`src/rtl/vga_pkg.sv`:
```
// vga_pkg: shared pixel types, screen size defaults and the box colour palette
package vga_pkg;
  typedef logic [11:0] rgb12_t;
  localparam int H_ACTIVE = 640;
  localparam int V_ACTIVE = 480;
  localparam rgb12_t PALETTE [8] = '{12'h000, 12'hF00, 12'h0F0, 12'h00F,
                                     12'hFF0, 12'h0FF, 12'hF0F, 12'hFFF};
endpackage

```
`src/rtl/bounce_axis.sv`:
```
// bounce_axis: one axis of box motion, reflecting off 0 and LIM-BOX_SIZE
module bounce_axis #(
  parameter int LIM = 640,
  parameter int BOX_SIZE = 32,
  parameter int SPEED = 2,
  parameter int P0 = 0
) (
  input  logic       clk,
  input  logic       rst,
  input  logic       step,
  output logic [9:0] pos,
  output logic       hit
);
  logic       dir;
  logic [10:0] fwd;
  logic       at_wall;
  // wall test in 11 bits so the far edge plus the step never wraps
  always_comb begin
    fwd = {1'b0, pos} + 11'(BOX_SIZE + SPEED);
    at_wall = dir ? (fwd > 11'(LIM)) : (pos < 10'(SPEED));
    hit = step && at_wall;
  end
  // position/direction advance once per step; a wall hit clamps and reverses
  always_ff @(posedge clk or posedge rst)
    if (rst) begin
      pos <= 10'(P0);
      dir <= 1'b1;
    end else if (step) begin
      pos <= at_wall ? (dir ? 10'(LIM - BOX_SIZE) : 10'd0) : (dir ? pos + 10'(SPEED) : pos - 10'(SPEED));
      dir <= at_wall ? ~dir : dir;
    end
endmodule

```
`src/rtl/vga_bounce_box.sv`:
```
// vga_bounce_box: bouncing solid square pixel source with one-strobe output pipeline
module vga_bounce_box #(
  parameter int H_ACTIVE = vga_pkg::H_ACTIVE,
  parameter int V_ACTIVE = vga_pkg::V_ACTIVE,
  parameter int BOX_SIZE = 32,
  parameter int SPEED = 2,
  parameter int X0 = 100,
  parameter int Y0 = 50
) (
  input  logic       clk,
  input  logic       rst,
  input  logic       pix_en,
  input  logic       move_en,
  input  logic       frame_tick,
  input  logic [9:0] px,
  input  logic [9:0] py,
  input  logic       de,
  input  logic       hs,
  input  logic       vs,
  output logic [3:0] r_o,
  output logic [3:0] g_o,
  output logic [3:0] b_o,
  output logic       de_o,
  output logic       hs_o,
  output logic       vs_o,
  output logic       corner_o
);
  import vga_pkg::*;
  logic       step, hit_x, hit_y, in_box;
  logic [9:0] x, y;
  logic [2:0] cidx;
  assign step = pix_en & frame_tick & move_en;
  bounce_axis #(.LIM(H_ACTIVE), .BOX_SIZE(BOX_SIZE), .SPEED(SPEED), .P0(X0)) u_x (
    .clk(clk), .rst(rst), .step(step), .pos(x), .hit(hit_x));
  bounce_axis #(.LIM(V_ACTIVE), .BOX_SIZE(BOX_SIZE), .SPEED(SPEED), .P0(Y0)) u_y (
    .clk(clk), .rst(rst), .step(step), .pos(y), .hit(hit_y));
  // box hit test against the current (pre-update) position
  always_comb
    in_box = de && (px >= x) && ({1'b0, px} < {1'b0, x} + 11'(BOX_SIZE))
                && (py >= y) && ({1'b0, py} < {1'b0, y} + 11'(BOX_SIZE));
  // output pipeline and palette index, both advancing only on the pixel strobe
  always_ff @(posedge clk or posedge rst)
    if (rst) begin
      {r_o, g_o, b_o} <= '0;
      de_o <= 1'b0;
      hs_o <= 1'b1;
      vs_o <= 1'b1;
      corner_o <= 1'b0;
      cidx <= 3'd1;
    end else if (pix_en) begin
      {r_o, g_o, b_o} <= in_box ? PALETTE[cidx] : 12'h000;
      de_o <= de;
      hs_o <= hs;
      vs_o <= vs;
      corner_o <= hit_x & hit_y;
      cidx <= cidx + 3'(hit_x | hit_y);
    end
endmodule
```
`config.mk`:
```
export PLATFORM = asap7
export DESIGN_NAME = vga_bounce_box
export DESIGN_NICKNAME = d
export VERILOG_FILES = /design/src/rtl/vga_pkg.sv /design/src/rtl/bounce_axis.sv /design/src/rtl/vga_bounce_box.sv
export SDC_FILE = /design/constraint.sdc
export NUM_CORES = 1
export LEC_CHECK = 0
export BUFFER_PORTS_ARGS = -buffer_cell BUFx2_ASAP7_75t_R
export CAP_MARGIN = 10
export CORE_MARGIN = 1
export CORE_UTILIZATION = 55
export CORNER = BC
export DETAILED_ROUTE_END_ITERATION = 10
export PLACE_DENSITY_LB_ADDON = 0.15
export SKIP_CTS_REPAIR_TIMING = 1
export SYNTH_ARGS = -nofsm -noshare
export SYNTH_HDL_FRONTEND = slang
export SYNTH_SLANG_ARGS = --single-unit
```
`constraint.sdc`:
```
# times in ps, capacitances in fF
create_clock -name clk -period 280 [get_ports clk]
set_input_delay 56 -clock clk [delete_from_list [all_inputs] [get_ports clk]]
set_output_delay 56 -clock clk [all_outputs]
set_load 2 [all_outputs]
```
`asap7_excerpts/config.mk`:
```
# Some lines of asap7/config.mk
# The design's config.mk overrides what is set with ?=.
export DONT_USE_CELLS          = *x1p*_ASAP7* *xp*_ASAP7*
export DONT_USE_CELLS          += SDF* ICG*
export PLACE_DENSITY ?= 0.60
export MIN_ROUTING_LAYER       ?= M2
export MIN_CLK_ROUTING_LAYER   ?= M4
export MAX_ROUTING_LAYER       ?= M7
```
`asap7_excerpts/tech.lef`:
```
# Some lines of asap7/lef/asap7_tech_1x_201209.lef
LAYER M2
  TYPE ROUTING ;
  DIRECTION HORIZONTAL ;
  WIDTH 0.018 ;
  PITCH 0.045 0.036 ;
END M2
LAYER M3
  TYPE ROUTING ;
  DIRECTION VERTICAL ;
  PITCH 0.036 ;
  WIDTH 0.018 ;
END M3
LAYER M4
  TYPE ROUTING ;
  DIRECTION HORIZONTAL ;
  PITCH 0.048 ;
  WIDTH 0.024 ;
END M4
LAYER M5
  TYPE ROUTING ;
  DIRECTION VERTICAL ;
  PITCH 0.048 ;
  WIDTH 0.024 ;
END M5
LAYER M6
  TYPE ROUTING ;
  DIRECTION HORIZONTAL ;
  PITCH 0.064 ;
  WIDTH 0.032 ;
END M6
LAYER M7
  TYPE ROUTING ;
  DIRECTION VERTICAL ;
  PITCH 0.064 ;
  WIDTH 0.032 ;
  TYPE ROUTING ;
  DIRECTION VERTICAL ;
END M7
# Some lines of asap7/lef/asap7sc7p5t_28_R_1x_220121a.lef
SITE asap7sc7p5t
  CLASS CORE ;
  SIZE 0.054 BY 0.270 ;
END asap7sc7p5t
```
`asap7_excerpts/setRC.tcl`:
```
# Some lines of asap7/setRC.tcl
# Resistance in kohm and capacitance in fF, per um of wire. Final timing uses extracted values instead.
set_layer_rc -layer M2 -resistance 4.62311E-02 -capacitance 1.84542E-01
set_layer_rc -layer M3 -resistance 3.63251E-02 -capacitance 1.53955E-01
set_layer_rc -layer M4 -resistance 2.03083E-02 -capacitance 1.89434E-01
set_layer_rc -layer M5 -resistance 1.93005E-02 -capacitance 1.71593E-01
set_layer_rc -layer M6 -resistance 1.18619E-02 -capacitance 1.76146E-01
set_layer_rc -layer M7 -resistance 1.25311E-02 -capacitance 1.47030E-01
set_wire_rc -signal -resistance 3.23151E-02 -capacitance 1.73323E-01
set_wire_rc -clock -resistance 5.13971E-02 -capacitance 1.44549E-01
```
`asap7_excerpts/cells.lib`:
```
/* Excerpt of the cell library that the flow read, with its values unchanged. It holds, for a
   selection of cell families, the type with the most instances after synthesis (run 1). It also
   covers part of the worst setup path after synthesis (run 1). Some of that path's arcs have their
   delay table, with only the index points near the path's slews and loads. Of an arc's conditions,
   only those that set its delay on the path are kept. The other tables are samples, cut to their
   first index points. Units and nominal conditions, the same in each file, are given once. Other
   cells, attributes and tables are omitted. */
/* asap7/lib/NLDM/asap7sc7p5t_AO_RVT_FF_nldm_211120.lib.gz */
library (asap7sc7p5t_AO_RVT_FF_nldm_211120) {
  delay_model : table_lookup;
  capacitive_load_unit (1,ff);
  leakage_power_unit : "1pW";
  time_unit : "1ps";
  voltage_unit : "1V";
  nom_temperature : 0;
  nom_voltage : 0.77;
  operating_conditions (PVT_0P77V_0C) {
    process : 1;
    temperature : 0;
    voltage : 0.77;
  }
  lu_table_template (delay_template_7x7_x1) {
    variable_1 : input_net_transition;
    variable_2 : total_output_net_capacitance;
  }
  cell (AOI21x1_ASAP7_75t_R) {
    area : 0.11664;
    pin (Y) {
      direction : output;
      function : "(!A1 * !B) + (!A2 * !B)";
      max_capacitance : 23.04;
      timing () {
        related_pin : "A1";
        timing_sense : negative_unate;
        timing_type : combinational;
        cell_fall (delay_template_7x7_x1) {
          index_1 ("20, 40, 80");
          index_2 ("2.88, 5.76, 11.52");
          values ( \
            "15.1407, 21.0177, 32.4802", \
            "19.315, 26.7816, 38.7361", \
            "24.4104, 34.1951, 49.7309" \
          );
        }
      }
    }
    pin (A1) {
      direction : input;
      capacitance : 1.23979;
      rise_capacitance : 1.22328;
      fall_capacitance : 1.23979;
    }
    pin (A2) {
      direction : input;
      capacitance : 1.08977;
      rise_capacitance : 1.08884;
      fall_capacitance : 1.08977;
    }
    pin (B) {
      direction : input;
      capacitance : 1.24162;
      rise_capacitance : 1.24162;
      fall_capacitance : 1.23913;
    }
  }
}
/* asap7/lib/NLDM/asap7sc7p5t_INVBUF_RVT_FF_nldm_220122.lib.gz */
library (asap7sc7p5t_INVBUF_RVT_FF_nldm_211120) {
  cell (INVx1_ASAP7_75t_R) {
    area : 0.04374;
    leakage_power () {
      value : 32.6162;
    }
    pin (Y) {
      direction : output;
      function : "!A";
      max_capacitance : 46.08;
    }
    pin (A) {
      direction : input;
      capacitance : 0.683716;
      rise_capacitance : 0.683678;
      fall_capacitance : 0.683716;
    }
  }
}
/* asap7/lib/NLDM/asap7sc7p5t_SIMPLE_RVT_FF_nldm_211120.lib.gz */
library (asap7sc7p5t_SIMPLE_RVT_FF_nldm_250407) {
  lu_table_template (delay_template_7x7) {
    variable_1 : input_net_transition;
    variable_2 : total_output_net_capacitance;
  }
  power_lut_template (power_template_7x7) {
    variable_1 : input_transition_time;
    variable_2 : total_output_net_capacitance;
  }
  cell (AND2x2_ASAP7_75t_R) {
    area : 0.08748;
    cell_leakage_power : 91.3895;
    leakage_power () {
      value : 91.3895;
    }
    pin (Y) {
      direction : output;
      function : "(A * B)";
      max_capacitance : 92.16;
    }
    pin (A) {
      direction : input;
      capacitance : 0.565527;
      rise_capacitance : 0.565527;
      fall_capacitance : 0.554236;
    }
    pin (B) {
      direction : input;
      capacitance : 0.577011;
      rise_capacitance : 0.576139;
      fall_capacitance : 0.577011;
    }
  }
  cell (AND5x2_ASAP7_75t_R) {
    area : 0.2916;
    pin (Y) {
      direction : output;
      function : "(A * B * C * D * E)";
      max_capacitance : 368.64;
      timing () {
        related_pin : "B";
        timing_sense : positive_unate;
        timing_type : combinational;
        cell_rise (delay_template_7x7) {
          index_1 ("40, 80");
          index_2 ("5.76, 11.52");
          values ( \
            "39.056, 48.2331", \
            "43.8366, 53.1289" \
          );
        }
      }
    }
    pin (A) {
      direction : input;
      capacitance : 1.08663;
      rise_capacitance : 1.08328;
      fall_capacitance : 1.08663;
    }
    pin (B) {
      direction : input;
      capacitance : 1.0386;
      rise_capacitance : 1.0386;
      fall_capacitance : 1.00759;
    }
    pin (C) {
      direction : input;
      capacitance : 1.07039;
      rise_capacitance : 1.07039;
      fall_capacitance : 1.03911;
    }
    pin (D) {
      direction : input;
      capacitance : 1.03709;
      rise_capacitance : 1.03709;
      fall_capacitance : 1.00225;
    }
    pin (E) {
      direction : input;
      capacitance : 1.02537;
      rise_capacitance : 1.02537;
      fall_capacitance : 0.990492;
    }
  }
  cell (OR2x6_ASAP7_75t_R) {
    area : 0.17496;
    pin (Y) {
      direction : output;
      function : "(A) + (B)";
      max_capacitance : 184.32;
      timing () {
        related_pin : "B";
        timing_sense : positive_unate;
        timing_type : combinational;
        cell_fall (delay_template_7x7) {
          index_1 ("20, 40, 80");
          index_2 ("2.88, 5.76, 11.52");
          values ( \
            "21.9088, 23.9224, 27.1993", \
            "25.7401, 27.8116, 31.1491", \
            "31.3391, 33.5084, 36.9886" \
          );
        }
      }
    }
    pin (A) {
      direction : input;
      capacitance : 1.11296;
      rise_capacitance : 1.11296;
      fall_capacitance : 1.11205;
    }
    pin (B) {
      direction : input;
      capacitance : 1.10821;
      rise_capacitance : 1.08337;
      fall_capacitance : 1.10821;
    }
  }
  cell (XNOR2x2_ASAP7_75t_R) {
    area : 0.16038;
    cell_leakage_power : 154.365;
    leakage_power () {
      value : 154.365;
    }
    pin (Y) {
      direction : output;
      function : "(A * B) + (!A * !B)";
      max_capacitance : 92.16;
      internal_power () {
        related_pin : "B";
        rise_power (power_template_7x7) {
          index_1 ("5, 10, 20");
          index_2 ("1.44, 2.88, 5.76");
          values ( \
            "1.28126, 1.30148, 1.31864", \
            "1.26902, 1.28803, 1.30624", \
            "1.2616, 1.28099, 1.29937" \
          );
        }
      }
    }
    pin (A) {
      direction : input;
      capacitance : 1.08224;
      rise_capacitance : 1.07583;
      fall_capacitance : 1.08224;
    }
    pin (B) {
      direction : input;
      capacitance : 1.01434;
      rise_capacitance : 1.01434;
      fall_capacitance : 0.918217;
    }
  }
  cell (XOR2x1_ASAP7_75t_R) {
    area : 0.17496;
    pin (Y) {
      direction : output;
      function : "(A * !B) + (!A * B)";
      max_capacitance : 46.08;
      timing () {
        related_pin : "B";
        timing_sense : positive_unate;
        timing_type : combinational;
        when : "!A";
        cell_fall (delay_template_7x7) {
          index_1 ("5, 10");
          index_2 ("0.72, 1.44");
          values ( \
            "15.766, 17.2059", \
            "17.2023, 18.6277" \
          );
        }
      }
    }
    pin (A) {
      direction : input;
      capacitance : 1.70045;
      rise_capacitance : 1.70045;
      fall_capacitance : 1.6877;
    }
    pin (B) {
      direction : input;
      capacitance : 1.69692;
      rise_capacitance : 1.69692;
      fall_capacitance : 1.63552;
    }
  }
}
/* asap7/lib/NLDM/asap7sc7p5t_SEQ_RVT_FF_nldm_220123.lib */
library (asap7sc7p5t_SEQ_RVT_FF_nldm_220123) {
  lu_table_template (delay_template_7x7) {
    variable_1 : input_net_transition;
    variable_2 : total_output_net_capacitance;
  }
  power_lut_template (passive_power_template_7x1) {
    variable_1 : input_transition_time;
  }
  cell (DFFASRHQNx1_ASAP7_75t_R) {
    area : 0.37908;
    leakage_power () {
      value : 190.671;
    }
    pin (QN) {
      direction : output;
      function : "IQN";
      max_capacitance : 46.08;
      timing () {
        related_pin : "CLK";
        timing_sense : non_unate;
        timing_type : rising_edge;
        cell_rise (delay_template_7x7) {
          index_1 ("5, 10, 20");
          index_2 ("2.88, 5.76");
          values ( \
            "46.3054, 55.9834", \
            "47.8334, 57.5094", \
            "50.5411, 60.2201" \
          );
        }
      }
    }
    pin (CLK) {
      direction : input;
      capacitance : 0.503152;
      rise_capacitance : 0.503152;
      fall_capacitance : 0.502958;
      internal_power () {
        when : "(!D * !RESETN * !SETN * !QN)";
        rise_power (passive_power_template_7x1) {
          index_1 ("5, 10");
          values ( \
            "0.3345, 0.32966" \
          );
        }
      }
    }
    pin (D) {
      direction : input;
      capacitance : 0.623429;
      rise_capacitance : 0.623429;
      fall_capacitance : 0.620511;
    }
    pin (RESETN) {
      direction : input;
      capacitance : 0.802909;
      rise_capacitance : 0.802909;
      fall_capacitance : 0.800303;
    }
    pin (SETN) {
      direction : input;
      capacitance : 1.16446;
      rise_capacitance : 1.16211;
      fall_capacitance : 1.16446;
    }
    ff (IQN,IQNN) {
      clear : "!SETN";
      clocked_on : "CLK";
      next_state : "!D";
      preset : "!RESETN";
    }
  }
}
```
Word level (Yosys, flattened, before mapping)
Memory sizes are Yosys's and may differ from the RTL's.
Index checks and enable logic that the tools add are counted.
Cells by class
  add/sub/neg operators: 9
  order comparisons: 9
  muxes and demuxes: 11
  bitwise logic cells: 7
  reductions and logical operators: 8
Operators with widths (number)
  $mux 10: 5
  $add 10x6->11 const B: 4
  $mux 12: 3
  $lt 10x11->1: 2
  $add 10x2->10 const B: 2
  $ge 10x10->1: 2
  $lt 10x2->1 const B: 2
  $sub 10x2->10 const B: 2
  $gt 11x10->1 const B: 1
  $gt 11x9->1 const B: 1
  $mux 9: 1
  $logic_and 1x1->1: 6
  $ge 4x4->1 const B: 1
  $not 3->4: 1
  $reduce_and 2->1: 2
  $add 3x1->3: 1
  $and 1x1->1: 3
  $mux 1: 2
  $not 1->1: 2
  $or 1x1->1: 1
Word-level totals
  register bits: 41
  bits in read-only memories: 96
  output and inout bits: 16
  word-level logic and storage cells: 57
  memories: 1
Memory list
  (name not given): words 8, width 12, rd ports 1, clocked after memory_dff 0, write ports 0, line vga_bounce_box.sv:51  | {r_o, g_o, b_o} <= in_box ? PALETTE[cidx] : 12'h000;

Depth between registers and ports, before layout
Gate-level depths: netlist (run 1).
  depth in word-level cells: 6
  mapped depth: 9

By module
A second synthesis (run 1) with hierarchy kept.
Unflattened totals
  cell total of the unflattened synthesis: 362
  area total of the unflattened synthesis: 43.798 sq um
By module, submodules not included
  vga_bounce_box: instances 1, cells each 181, area an instance 20.470 sq um, seq. area each 3.791 sq um
  bounce_axis at u_y: instances 1, cells each 94, area an instance 11.693 sq um, seq. area each 3.791 sq um
  bounce_axis at u_x: instances 1, cells each 87, area an instance 11.635 sq um, seq. area each 3.791 sq um

Least setup slack after synthesis (run 1)
No wires, ideal clock.
  path type: register -> register
  start point: register u_y.pos[3]
  end point: register cidx[2]
  library setup time: 6.7 ps
  data arrival time: 215.9 ps
  required time: 273.3 ps
  path slack: 57.4 ps
  cell stages (with the launch flop): 8
  period minus slack after synthesis: 222.6 ps
  cells stage by stage: DFFASRHQNx1 > AND5x2 > AND4x2 > AOI21x1 > OR2x6 > AO21x1 > OR2x2 > XOR2x1
Between the ends
  word-level cells in the longest chain between the ends: 6
Ends and longest elaborated chain
  start: declaration: line bounce_axis.sv:11  | output logic [9:0] pos,
  start signal: assignment: line bounce_axis.sv:26  | pos <= 10'(P0);
  start signal: assignment: line bounce_axis.sv:29  | pos <= at_wall ? (dir ? 10'(LIM - BOX_SIZE) : 10'd0) : (dir ? pos + 10'(SPEED) : pos - 10'(SPEED));
  $add 10x6->11: line bounce_axis.sv:19  | fwd = {1'b0, pos} + 11'(BOX_SIZE + SPEED);
  $gt 11x9->1: line bounce_axis.sv:20  | at_wall = dir ? (fwd > 11'(LIM)) : (pos < 10'(SPEED));
  $mux 1 (*): line bounce_axis.sv:20
  $logic_and 1x1->1 (*): line bounce_axis.sv:21  | hit = step && at_wall;
  $or 1x1->1 (*): line vga_bounce_box.sv:56  | cidx <= cidx + 3'(hit_x | hit_y);
  $add 3x1->3 (*): line vga_bounce_box.sv:56
  end signal: assignment: line vga_bounce_box.sv:56
  end: declaration: line vga_bounce_box.sv:31  | logic [2:0] cidx;
Mark *: on every way between the ends. The rest lies on a longest branch, timed or not.
A chain may end at the register's enable or synchronous reset.

Final worst setup path (run 1)
  start point: register u_y.pos[2]
  end point: register cidx[2]
Same word-level chain as after synthesis.

Use of the excerpt's cells after synthesis (run 1)
Instances and area
  DFFASRHQNx1: number 30, total area 11.372 sq um
  INVx1: number 30, total area 1.312 sq um
  AND2x2: number 20, total area 1.750 sq um
  XNOR2x2: number 19, total area 3.047 sq um
  AOI21x1: number 6, total area 0.700 sq um
  AND5x2: number 2, total area 0.583 sq um
  OR2x6: number 1, total area 0.175 sq um
  XOR2x1: number 1, total area 0.175 sq um
  other types (31): number 175, total area 18.312 sq um
  total: number 284, total area 37.427 sq um

Slew, load and delay along the worst setup path after synthesis (run 1)
No wires, ideal clock.
Start of the path
  path type: register -> register
  clock arrival at the launching flip-flop: 0.0 ps
Arcs
  DFFASRHQNx1: timing arc CLK -> QN, edge in and out rise -> rise, input transition 0.0 ps, load 5.59 fF, cell delay 53.9 ps, arrival at the output 53.9 ps
  AND5x2: timing arc B -> Y, edge in and out rise -> rise, input transition 42.9 ps, load 1.87 fF, cell delay 33.2 ps, arrival at the output 87.1 ps
  AND4x2: timing arc D -> Y, edge in and out rise -> rise, input transition 14.1 ps, load 4.53 fF, cell delay 33.7 ps, arrival at the output 120.7 ps
  AOI21x1: timing arc A1 -> Y, edge in and out rise -> fall, input transition 21.5 ps, load 3.92 fF, cell delay 17.6 ps, arrival at the output 138.4 ps
  OR2x6: timing arc B -> Y, edge in and out fall -> fall, input transition 24.4 ps, load 4.95 fF, cell delay 24.2 ps, arrival at the output 162.6 ps
  AO21x1: timing arc A1 -> Y, edge in and out fall -> fall, input transition 10.7 ps, load 1.49 fF, cell delay 18.3 ps, arrival at the output 180.8 ps
  OR2x2: timing arc B -> Y, edge in and out fall -> fall, input transition 11.3 ps, load 1.64 fF, cell delay 18.4 ps, arrival at the output 199.3 ps
  XOR2x1: timing arc B -> Y, edge in and out fall -> fall, input transition 8.8 ps, load 0.62 fF, cell delay 16.7 ps, arrival at the output 215.9 ps
End of the path
  data arrival time: 215.9 ps
  required time: 273.3 ps
  path slack: 57.4 ps

==> results of run 1 <==
worst reg2reg max path, stage by stage, from the launching register on:
cell and delay, ps:
DFFASRHQNx1 63, AND5x2 33, AND4x2 34, AOI21x1 21, OR2x6 27, AO21x1 20, OR2x2 19, XOR2x1 17
logic make-up (layout without fill, tap and decap cells):
logic type | after synthesis | count (layout) | share of synthesized area (%)
AOI/OAI and AO/OA | 72 | 72 | 22.5
xor gates and xnor gates | 24 | 24 | 10.3
adders and majority gates | 8 | 8 | 2.80
buffers and inverters | 57 | 92 | 9.74
DFF | 30 | 30 | 30.4
other | 1 | 30 | 0.117
and+or+nand+nor | 92 | 92 | 24.1
power breakdown:
part / switching (W) / leakage, nW / internal (W)
Combinational: 0.000262 / 21.1 / 0.000341
Sequential: 0.0000808 / 3.45 / 0.000219
Clock: 0.0000556 / 0.641 / 0.0000684
Total: 0.000399 / 25.2 / 0.000629
flip-flops by register name, summed over array words and instances (netlist names):
name / flops
r_o: 1
de_o: 1
hs_o: 1
cidx: 3
u_x.pos: 9
u_y.pos: 9
u_y.dir: 1
u_x.dir: 1
vs_o: 1
corner_o: 1
g_o: 1
b_o: 1
layout make-up:
cell class,count,share of cell area [%]
Tap cell,60,4.06
Timing Repair Buffer,54,9.58
Clock buffer,8,1.96
Multi-Input combinational cell,196,51.9
Sequential cell,30,26.4
Tie cell,30,3.05
Inverter,30,3.05
layout by cell type, fill, tap and decap left out, drive strengths merged, types with 6 or more instances in the layout:
master	count
OA21	15
INV	30
OAI21	6
NOR2	14
XNOR2	19
TIEHI	30
OR2	9
NAND2	9
DFFASRHQN	30
AO21	15
AND2	20
AO32	7
MAJ	8
BUF	62
AND3	13
AOI21	6
OR3	9
path summary, 6_finish.rpt:
path / from / to / slack (ps) / depth (start not counted)
max reg2reg: u_y.pos[2] / cidx[2] / 42 / 7
min: vs / vs_o / 32 / 2
min in group asynchronous: rst / g_o[2] / 41 / 3
max in group asynchronous: rst / u_y.dir / 192 / 3
max: u_y.pos[2] / cidx[2] / 42 / 7
min reg2reg: corner_o / corner_o / 37 / 1
routing by layer:
layer  GRT usage (%)  share of wire, %  vias to the layer above
M1                 -                 -                     1069
M2              17.3                37                     1499
M3              16.9                50                      125
M4              1.99               8.0                       27
M5              2.98               4.5                        0
M6                 0                 0                        0
M7                 0                 0                        -
stage by stage:
stage	std cells	worst slack, ps	total power, W
after CTS	408	43.5	0.00103
after detailed placement	400	46.6	0.000907
after global routing	408	38.6	0.00106
final	408	42.3	0.00103
after floorplan	313	57.4	0.000849
after global placement	400	47.8	0.000899
==> impl_metrics.yaml, run 1 <==
status:
  outcome: "complete, no violations"
yosys:
  synth_common_cells: "DFFASRHQNx1 (30), INVx1 (30), AND2x2 (20)"
  ys_seq_area_share_pct: 30.4
  synth.cell_area_um2: 37.4
  ys_types: 39
  netlist.area_leader.share_pct: 30.4
  synth-seq-cells: 30
  synth_ff_type: "DFFASRHQNx1"
  synthCells: 284
  syn_area_per_cell_um2: 0.132
  synth-async-reset-ratio_pct: 100
  synth_top_area_cell: "DFFASRHQNx1"
  ys_warn_count: 1
  synth_area_leaders: "DFFASRHQNx1 (30%), XNOR2x2 (8.1%), AND2x2 (4.7%), OA21x2 (4.1%), AO21x1 (3.5%)"
critical_path:
  cp.arrival_ps: 271
  cp-end-kind: "flip-flop"
  cp_top_family: "simple AND/OR/NAND/NOR gates"
  cp_data_required_time_ps: 313
  critPathLaunchType: "flip-flop"
  path_class: "reg -> reg"
  crit_chain: "AND5x2, AND4x2, AOI21x1, OR2x6, AO21x1, OR2x2, XOR2x1"
  slowest_stage: "DFFASRHQNx1"
  crit_buf_inv: 0
  cp_max_fo: 8
  slowest_delay_ps: 63
global_route:
  overflow: 0
  grt_max_degree: 31
  grt_pass1_vias: 2547
  grt_pass1_wl_mm: 1.07
  grt_usage_pct: 8.04
clock_network:
  htree_levels: 2
  cts_root_buffer: "BUFx2"
  cts_made_buffers: 5
  path_clk_slew_ps: 21
  cts_sinks: 30
  cts_tree: "done"
  insertion_delay_ps: 37
  clock_path_buffers: 2
finish:
  num-fill-cells: 394
  seq_area_um2: 11.4
  drive_above_1_share_pct: 44.3
  final_area_um2: 43.1
  syn_to_final_growth_pct: 15.1
  diodes: 0
  final_util_pct: 64.8
  final_nets: 375
  multi_input_area_um2: 22.4
sta:
  rsz0062_at_grt: "no"
  whs_ps: 31.6
  finClkSkew_ps: 3.57
  period_share_pct: 84.9
  tns_ps: 0
  fmax_mhz: 4210
  setup_viol: 0
  min_period_ps: 238
  max_slew.worst_pin.slew_ps: 90.2
  max_slew_margin_pct: 71.8
  hold_viol_final: 0
  finalMaxSlewViolations: 0
route:
  via_per_inst: 6.67
  dr.pass1.iters: 4
  post-route-drc-count: 0
  dr_wl_m4_um: 52
  vias: 2720
  route.m3.wl_um: 323
  drt_iter0_markers: 59
  wl_m2_um: 240
  antenna_left: 0
  wl_um: 646
  wl_per_cell_um: 1.58
placed_design:
  gp_congestion: 0.541
  port_buffers: 41
  dpl_cell_area_um2: 42.2
  dp_hpwl_um: 499
floorplanning:
  die_y_um: 10.2
  fp.dieArea_um2: 105
  num_rows: 30
  core_um2: 66.5
  io_pins: 44
  die_x_um: 10.2
  initial_core_util_pct: 56.3
pwr:
  power_leakage_nw: 25.2
  power_density_nw_per_um2: 23800
  ir_drop_uv: 5660
min_path:
  min_path_type: "in -> reg"
flow_run:
  cap_violations: 0
Note: power is estimated with default switching activity, not from simulation.
==> inputs of run 2 (changes only) <==
--- a/config.mk
+++ b/config.mk
@@ -5,10 +5,11 @@
 export SDC_FILE = /design/constraint.sdc
 export NUM_CORES = 1
 export LEC_CHECK = 0
+export ABC_AREA = 1
 export BUFFER_PORTS_ARGS = -buffer_cell BUFx2_ASAP7_75t_R
 export CAP_MARGIN = 10
 export CORE_MARGIN = 1
-export CORE_UTILIZATION = 55
+export CORE_UTILIZATION = 53
 export CORNER = BC
 export DETAILED_ROUTE_END_ITERATION = 10
 export PLACE_DENSITY_LB_ADDON = 0.15
==> constraint.sdc (replaced) <==
# times in ps, capacitances in fF
create_clock -name clk -period 190 [get_ports clk]
set_input_delay 38 -clock clk [delete_from_list [all_inputs] [get_ports clk]]
set_output_delay 38 -clock clk [all_outputs]
set_load 2 [all_outputs]
==> impl_metrics.yaml, run 2 <==
yosys:
  synthCells: 349
  synth-async-reset-ratio_pct: 100
  synth.cell_area_um2: 42.8
  synth-seq-cells: 30
  synth_area_leaders: "DFFASRHQNx1 (27%), NOR2x1 (9.0%), XOR2x2 (9.0%), NAND2x1 (8.2%), AOI21x1 (6.3%)"
  synth_ff_type: "DFFASRHQNx1"
  synth_top_area_cell: "DFFASRHQNx1"
  ys_seq_area_share_pct: 26.6
  ys_warn_count: 1
  syn_area_per_cell_um2: 0.123
  ys_types: 36
  synth_most_common_cell: "NOR2x1"
  synth_common_cells: "NOR2x1 (44), INVx1 (43), NAND2x1 (40)"
  netlist.area_leader.share_pct: 26.6
clock_network:
  cts_made_buffers: 5
  insertion_delay_ps: 37
  cts_sinks: 30
  cts_root_buffer: "BUFx2"
  cts_tree: "done"
  path_clk_slew_ps: 21
  clock_path_buffers: 2
  htree_levels: 2
sta:
  whs_ps: 11.4
  finClkSkew_ps: 3.07
  postLayoutSetupSlackWorst_ps: -19.1
  rsz0062_at_grt: "yes"
  max_slew_margin_pct: 75.4
  hold_viol_final: 0
  max_slew.worst_pin.slew_ps: 78.8
  setup_viol: 16
  min_period_ps: 209
  tns_ps: -150
  finalMaxSlewViolations: 0
  fmax_mhz: 4780
  period_share_pct: 110
floorplanning:
  die_x_um: 11.0
  io_pins: 44
  die_y_um: 11.0
  fp.dieArea_um2: 121
  core_um2: 77.0
  num_rows: 32
  initial_core_util_pct: 55.6
placed_design:
  gp_congestion: 0.530
  dp_hpwl_um: 614
  place_inst: 528
  port_buffers: 41
  dpl_cell_area_um2: 53.2
global_route:
  grt_pass1_vias: 2981
  overflow: 0
  grt_max_degree: 31
  grt_pass1_wl_mm: 1.23
  grt_usage_pct: 7.57
status:
  violations: "setup timing"
  outcome: "finished, violations left"
critical_path:
  critPathLaunchType: "flip-flop"
  path_class: "reg -> reg"
  cp-end-kind: "flip-flop"
  reg2regPathDepth: 10
  endpoint: "g_o[2]"
  r2r-end: "g_o[2]"
  crit_start: "u_x.pos[6]"
  reg2reg_from: "u_x.pos[6]"
  cp.arrival_ps: 233
  r2r_slack_ps: -19
  cp_max_fo: 5
  cp_data_required_time_ps: 214
route:
  post-route-drc-count: 0
  dr.pass1.iters: 4
  wl_um: 723
  antenna_left: 0
  drt_iter0_markers: 29
  dr_wl_m4_um: 47
  route.m3.wl_um: 355
  via_per_inst: 5.79
  wl_m2_um: 296
  vias: 3136
  wl_per_cell_um: 1.33
pwr:
  combPwrFrac_pct: 70.3
  p_sw_share_pct: 42.1
  power.share.clock_pct: 9.3
  ir_drop_uv: 7800
  power_leakage_nw: 35.3
  power_density_nw_per_um2: 36100
  p_int_w: 0.00115
  power_switching_w: 0.000836
  seqPwrFrac_pct: 20.4
finish:
  final_cell_mix: "BUFx3 (66), BUFx2 (46), NAND2x1 (40)"
  syn_to_final_growth_pct: 28.7
  drive_above_1_share_pct: 42.1
  final_nets: 506
  diodes: 0
  reg_top3: "u_x.pos (9), u_y.pos (9), cidx (3)"
  final_area_um2: 55.1
  instances_no_fill: 542
  final_common_cell: "BUFx3"
flow_run:
  cap_violations: 0
min_path:
  min_path_type: "in -> reg"
-- run 2: cell types whose count changed after synthesis, sizes merged, moves of 14 or more --
| cell | before | now |
|---|---|---|
| INV | 30 | 47 |
| XOR2 | 5 | 25 |
| XNOR2 | 19 | 2 |
| NAND2 | 9 | 42 |
| NOR2 | 14 | 50 |
| OAI21 | 6 | 20 |
| AOI21 | 6 | 23 |
-- run 2: power groups by stage --
stage / Sequential [W] / Combinational [W] / Clock, W
after floorplan: 0.000420 / 0.00101 / 0
after global placement: 0.000410 / 0.00134 / 0
after detailed placement: 0.000410 / 0.00135 / 0
after CTS: 0.000404 / 0.00136 / 0.000188
after global routing: 0.000409 / 0.00146 / 0.000195
final: 0.000404 / 0.00140 / 0.000186
-- run 2: cell type report --
cell class                 count  area (um^2)
timing repair buffer         114         9.78
multi-input combinational    250         27.7
fill                         432         21.9
tap                           64         1.87
inverter                      47         2.22
clock buffer                   7        0.831
tie                           30         1.31
sequential                    30         11.4
-- run 2: logic make-up after synthesis --
kind of cell	synth area share (%)
XOR/XNOR	10.2
AO/OA/AOI/OAI	20.7
adder cells (fa/ha/maj)	1.23
flip-flops	26.6
other	0.102
AND/OR/NAND/NOR	31.8
buffers and inverters	9.47
-- run 2: worst min-delay path by stage --
stage | startpoint | endpoint | slack [ps] | depth (start not counted)
3_3_place_gp | cidx[2] | cidx[2] | 45 | 1
2_1_floorplan | de | de_o | 40 | 1
3_5_place_dp | cidx[2] | cidx[2] | 45 | 1
4_1_cts | hs | hs_o | 11 | 2
5_1_grt | hs | hs_o | 10 | 2
6_report | vs | vs_o | 11 | 2
-- run 2: critical path, stage by stage, from the launching register on --
cell and delay, ps:
DFFASRHQNx1 60, NOR2x2 22, NAND2x2 18, NOR2x2 13, NOR3x1 14, INVx1 9, NAND2x1 11, NOR3x1 12
NOR2x1 11, NAND3x1 14, OAI21x1 11
-- run 2: through the flow --
stage / setup slack (ps) / util (%) / power, W
after floorplan: -14.1 / - / 0.00143
after global placement: -15.0 / 69.1 / 0.00175
after detailed placement: -16.9 / 69.1 / 0.00176
after CTS: -20.9 / 70.2 / 0.00195
after global routing: -27.1 / 71.5 / 0.00206
final: -19.1 / 71.5 / 0.00199
-- run 2: routing by layer --
| metal | part of all wire, % | global-route usage [%] |
|---|---|---|
| M2 | 41 | 17.4 |
| M3 | 49 | 15.4 |
| M4 | 6.5 | 1.82 |
| M5 | 3.2 | 2.13 |
| M6 | 0 | 0 |
| M7 | 0 | 0 |
==> inputs of run 3 (changes only) <==
--- a/config.mk
+++ b/config.mk
@@ -5,11 +5,10 @@
 export SDC_FILE = /design/constraint.sdc
 export NUM_CORES = 1
 export LEC_CHECK = 0
-export ABC_AREA = 1
 export BUFFER_PORTS_ARGS = -buffer_cell BUFx2_ASAP7_75t_R
 export CAP_MARGIN = 10
 export CORE_MARGIN = 1
-export CORE_UTILIZATION = 53
+export CORE_UTILIZATION = 52
 export CORNER = BC
 export DETAILED_ROUTE_END_ITERATION = 10
 export PLACE_DENSITY_LB_ADDON = 0.15
==> impl_metrics.yaml, run 3 (synthesis results as in run 1) <==
flow_run:
  cap_violations: 0
floorplanning:
  die_y_um: 10.5
  core_um2: 70.5
  io_pins: 44
  num_rows: 31
  initial_core_util_pct: 53.1
  die_x_um: 10.5
  fp.dieArea_um2: 110
critical_path:
  reg2reg_from: "u_y.pos[1]"
  cpMostUsedCell: "OR3x1"
  endpoint: "r_o[2]"
  r2r-end: "r_o[2]"
  cp-end-kind: "flip-flop"
  r2r_slack_ps: -21
  reg2regPathDepth: 7
  cp_max_fo: 6
  slowest_delay_ps: 58
  cp.arrival_ps: 235
  slowest_stage: "DFFASRHQNx1"
  crit_buf_inv: 0
  critPathLaunchType: "flip-flop"
  path_class: "reg -> reg"
  crit_start: "u_y.pos[1]"
  cp_num_cells: 7
  cp_data_required_time_ps: 213
  cp_top_family: "simple AND/OR/NAND/NOR gates"
  crit_chain: "OR3x1, OA221x2, MAJx2, AOI21x1, OR3x1, AND3x1, AO32x1"
global_route:
  grt_max_degree: 31
  grt_pass1_wl_mm: 1.16
  grt_usage_pct: 7.94
  overflow: 0
  grt_pass1_vias: 2770
route:
  vias: 2940
  antenna_left: 0
  post-route-drc-count: 0
  drt_iter0_markers: 41
  via_per_inst: 6.26
  wl_per_cell_um: 1.50
  wl_um: 706
  dr.pass1.iters: 3
finish:
  instances_no_fill: 470
  final_area_um2: 49.9
  syn_to_final_growth_pct: 33.4
  reg_top3: "u_x.pos (9), u_y.pos (9), cidx (3)"
  final_util_pct: 70.8
  drive_above_1_share_pct: 53.7
  final_cell_mix: "BUFx3 (62), BUFx2 (46), INVx1 (30), DFFASRHQNx1 (30), TIEHIx1 (30)"
  final_common_cell: "BUFx3"
  diodes: 0
  final_nets: 435
  num-fill-cells: 371
sta:
  setup_viol: 25
  whs_ps: 13.4
  postLayoutSetupSlackWorst_ps: -21.4
  max_slew_margin_pct: 72.9
  hold_viol_final: 0
  min_period_ps: 211
  rsz0062_at_grt: "yes"
  max_slew.worst_pin.slew_ps: 86.6
  finClkSkew_ps: 2.76
  finalMaxSlewViolations: 0
  fmax_mhz: 4730
  period_share_pct: 111
pwr:
  power_leakage_nw: 33.9
  power_w: 0.00177
  ir_drop_uv: 7060
  power_density_nw_per_um2: 35400
clock_network:
  cts_tree: "done"
  cts_made_buffers: 5
  cts_sinks: 30
  insertion_delay_ps: 36
  cts_root_buffer: "BUFx2"
  path_clk_slew_ps: 21
  clock_path_buffers: 2
  htree_levels: 2
placed_design:
  gp_congestion: 0.536
  port_buffers: 41
  dpl_cell_area_um2: 47.0
  dp_hpwl_um: 571
  place_inst: 454
status:
  outcome: "finished, violations left"
  violations: "setup timing"
min_path:
  whs_path_depth: 2
  min-delay-start: "vs"
  min_path_type: "in -> reg"
-- run 3: final cells by class --
type	instances	area (um^2)	area share [%]
inverter	30	1.31	2.63
multi-input combinational	196	23.2	46.5
tie	30	1.31	2.63
sequential	30	11.4	22.8
timing repair buffer	114	10.0	20.1
clock buffer	8	0.889	1.78
tap	62	1.81	3.62
-- run 3: per-layer routing --
| metal | up-vias | wire (um) | global-route usage, % |
|---|---|---|---|
| M1 | 1188 | - | - |
| M2 | 1571 | 259 | 16.6 |
| M3 | 151 | 359 | 17.1 |
| M4 | 30 | 58 | 2.13 |
| M5 | 0 | 29 | 2.68 |
| M6 | 0 | 0 | 0 |
| M7 | - | 0 | 0 |
-- run 3: worst register-to-register path: cells and delay by family, from the launching register on --
family                     cells  stage delay [ps]
and+or+nand+nor                3               62
adders and majority gates      1               23
DFF                            1               58
AOI/OAI and AO/OA              3               56
-- run 3: metrics by stage --
stage,setup WS [ps],setup TNS [ps]
2_1_floorplan,-30.1,-176
3_3_place_gp,-16.8,-173
3_5_place_dp,-17.6,-182
4_1_cts,-21.5,-266
5_1_grt,-26.0,-382
6_report,-21.4,-286
-- run 3: where the power goes --
| part | leakage, nW | internal, W | switching [W] |
|---|---|---|---|
| combinational | 29.8 | 0.000698 | 0.000468 |
| clock | 0.674 | 0.000106 | 0.0000822 |
| sequential | 3.45 | 0.000322 | 0.0000924 |
-- run 3: how the worst min path moves through the flow --
| stage | endpoint | slack, ps |
|---|---|---|
| 2_1_floorplan | corner_o | 36 |
| 3_3_place_gp | corner_o | 40 |
| 3_5_place_dp | corner_o | 40 |
| 4_1_cts | vs_o | 12 |
| 5_1_grt | vs_o | 11 |
| 6_report | vs_o | 13 |
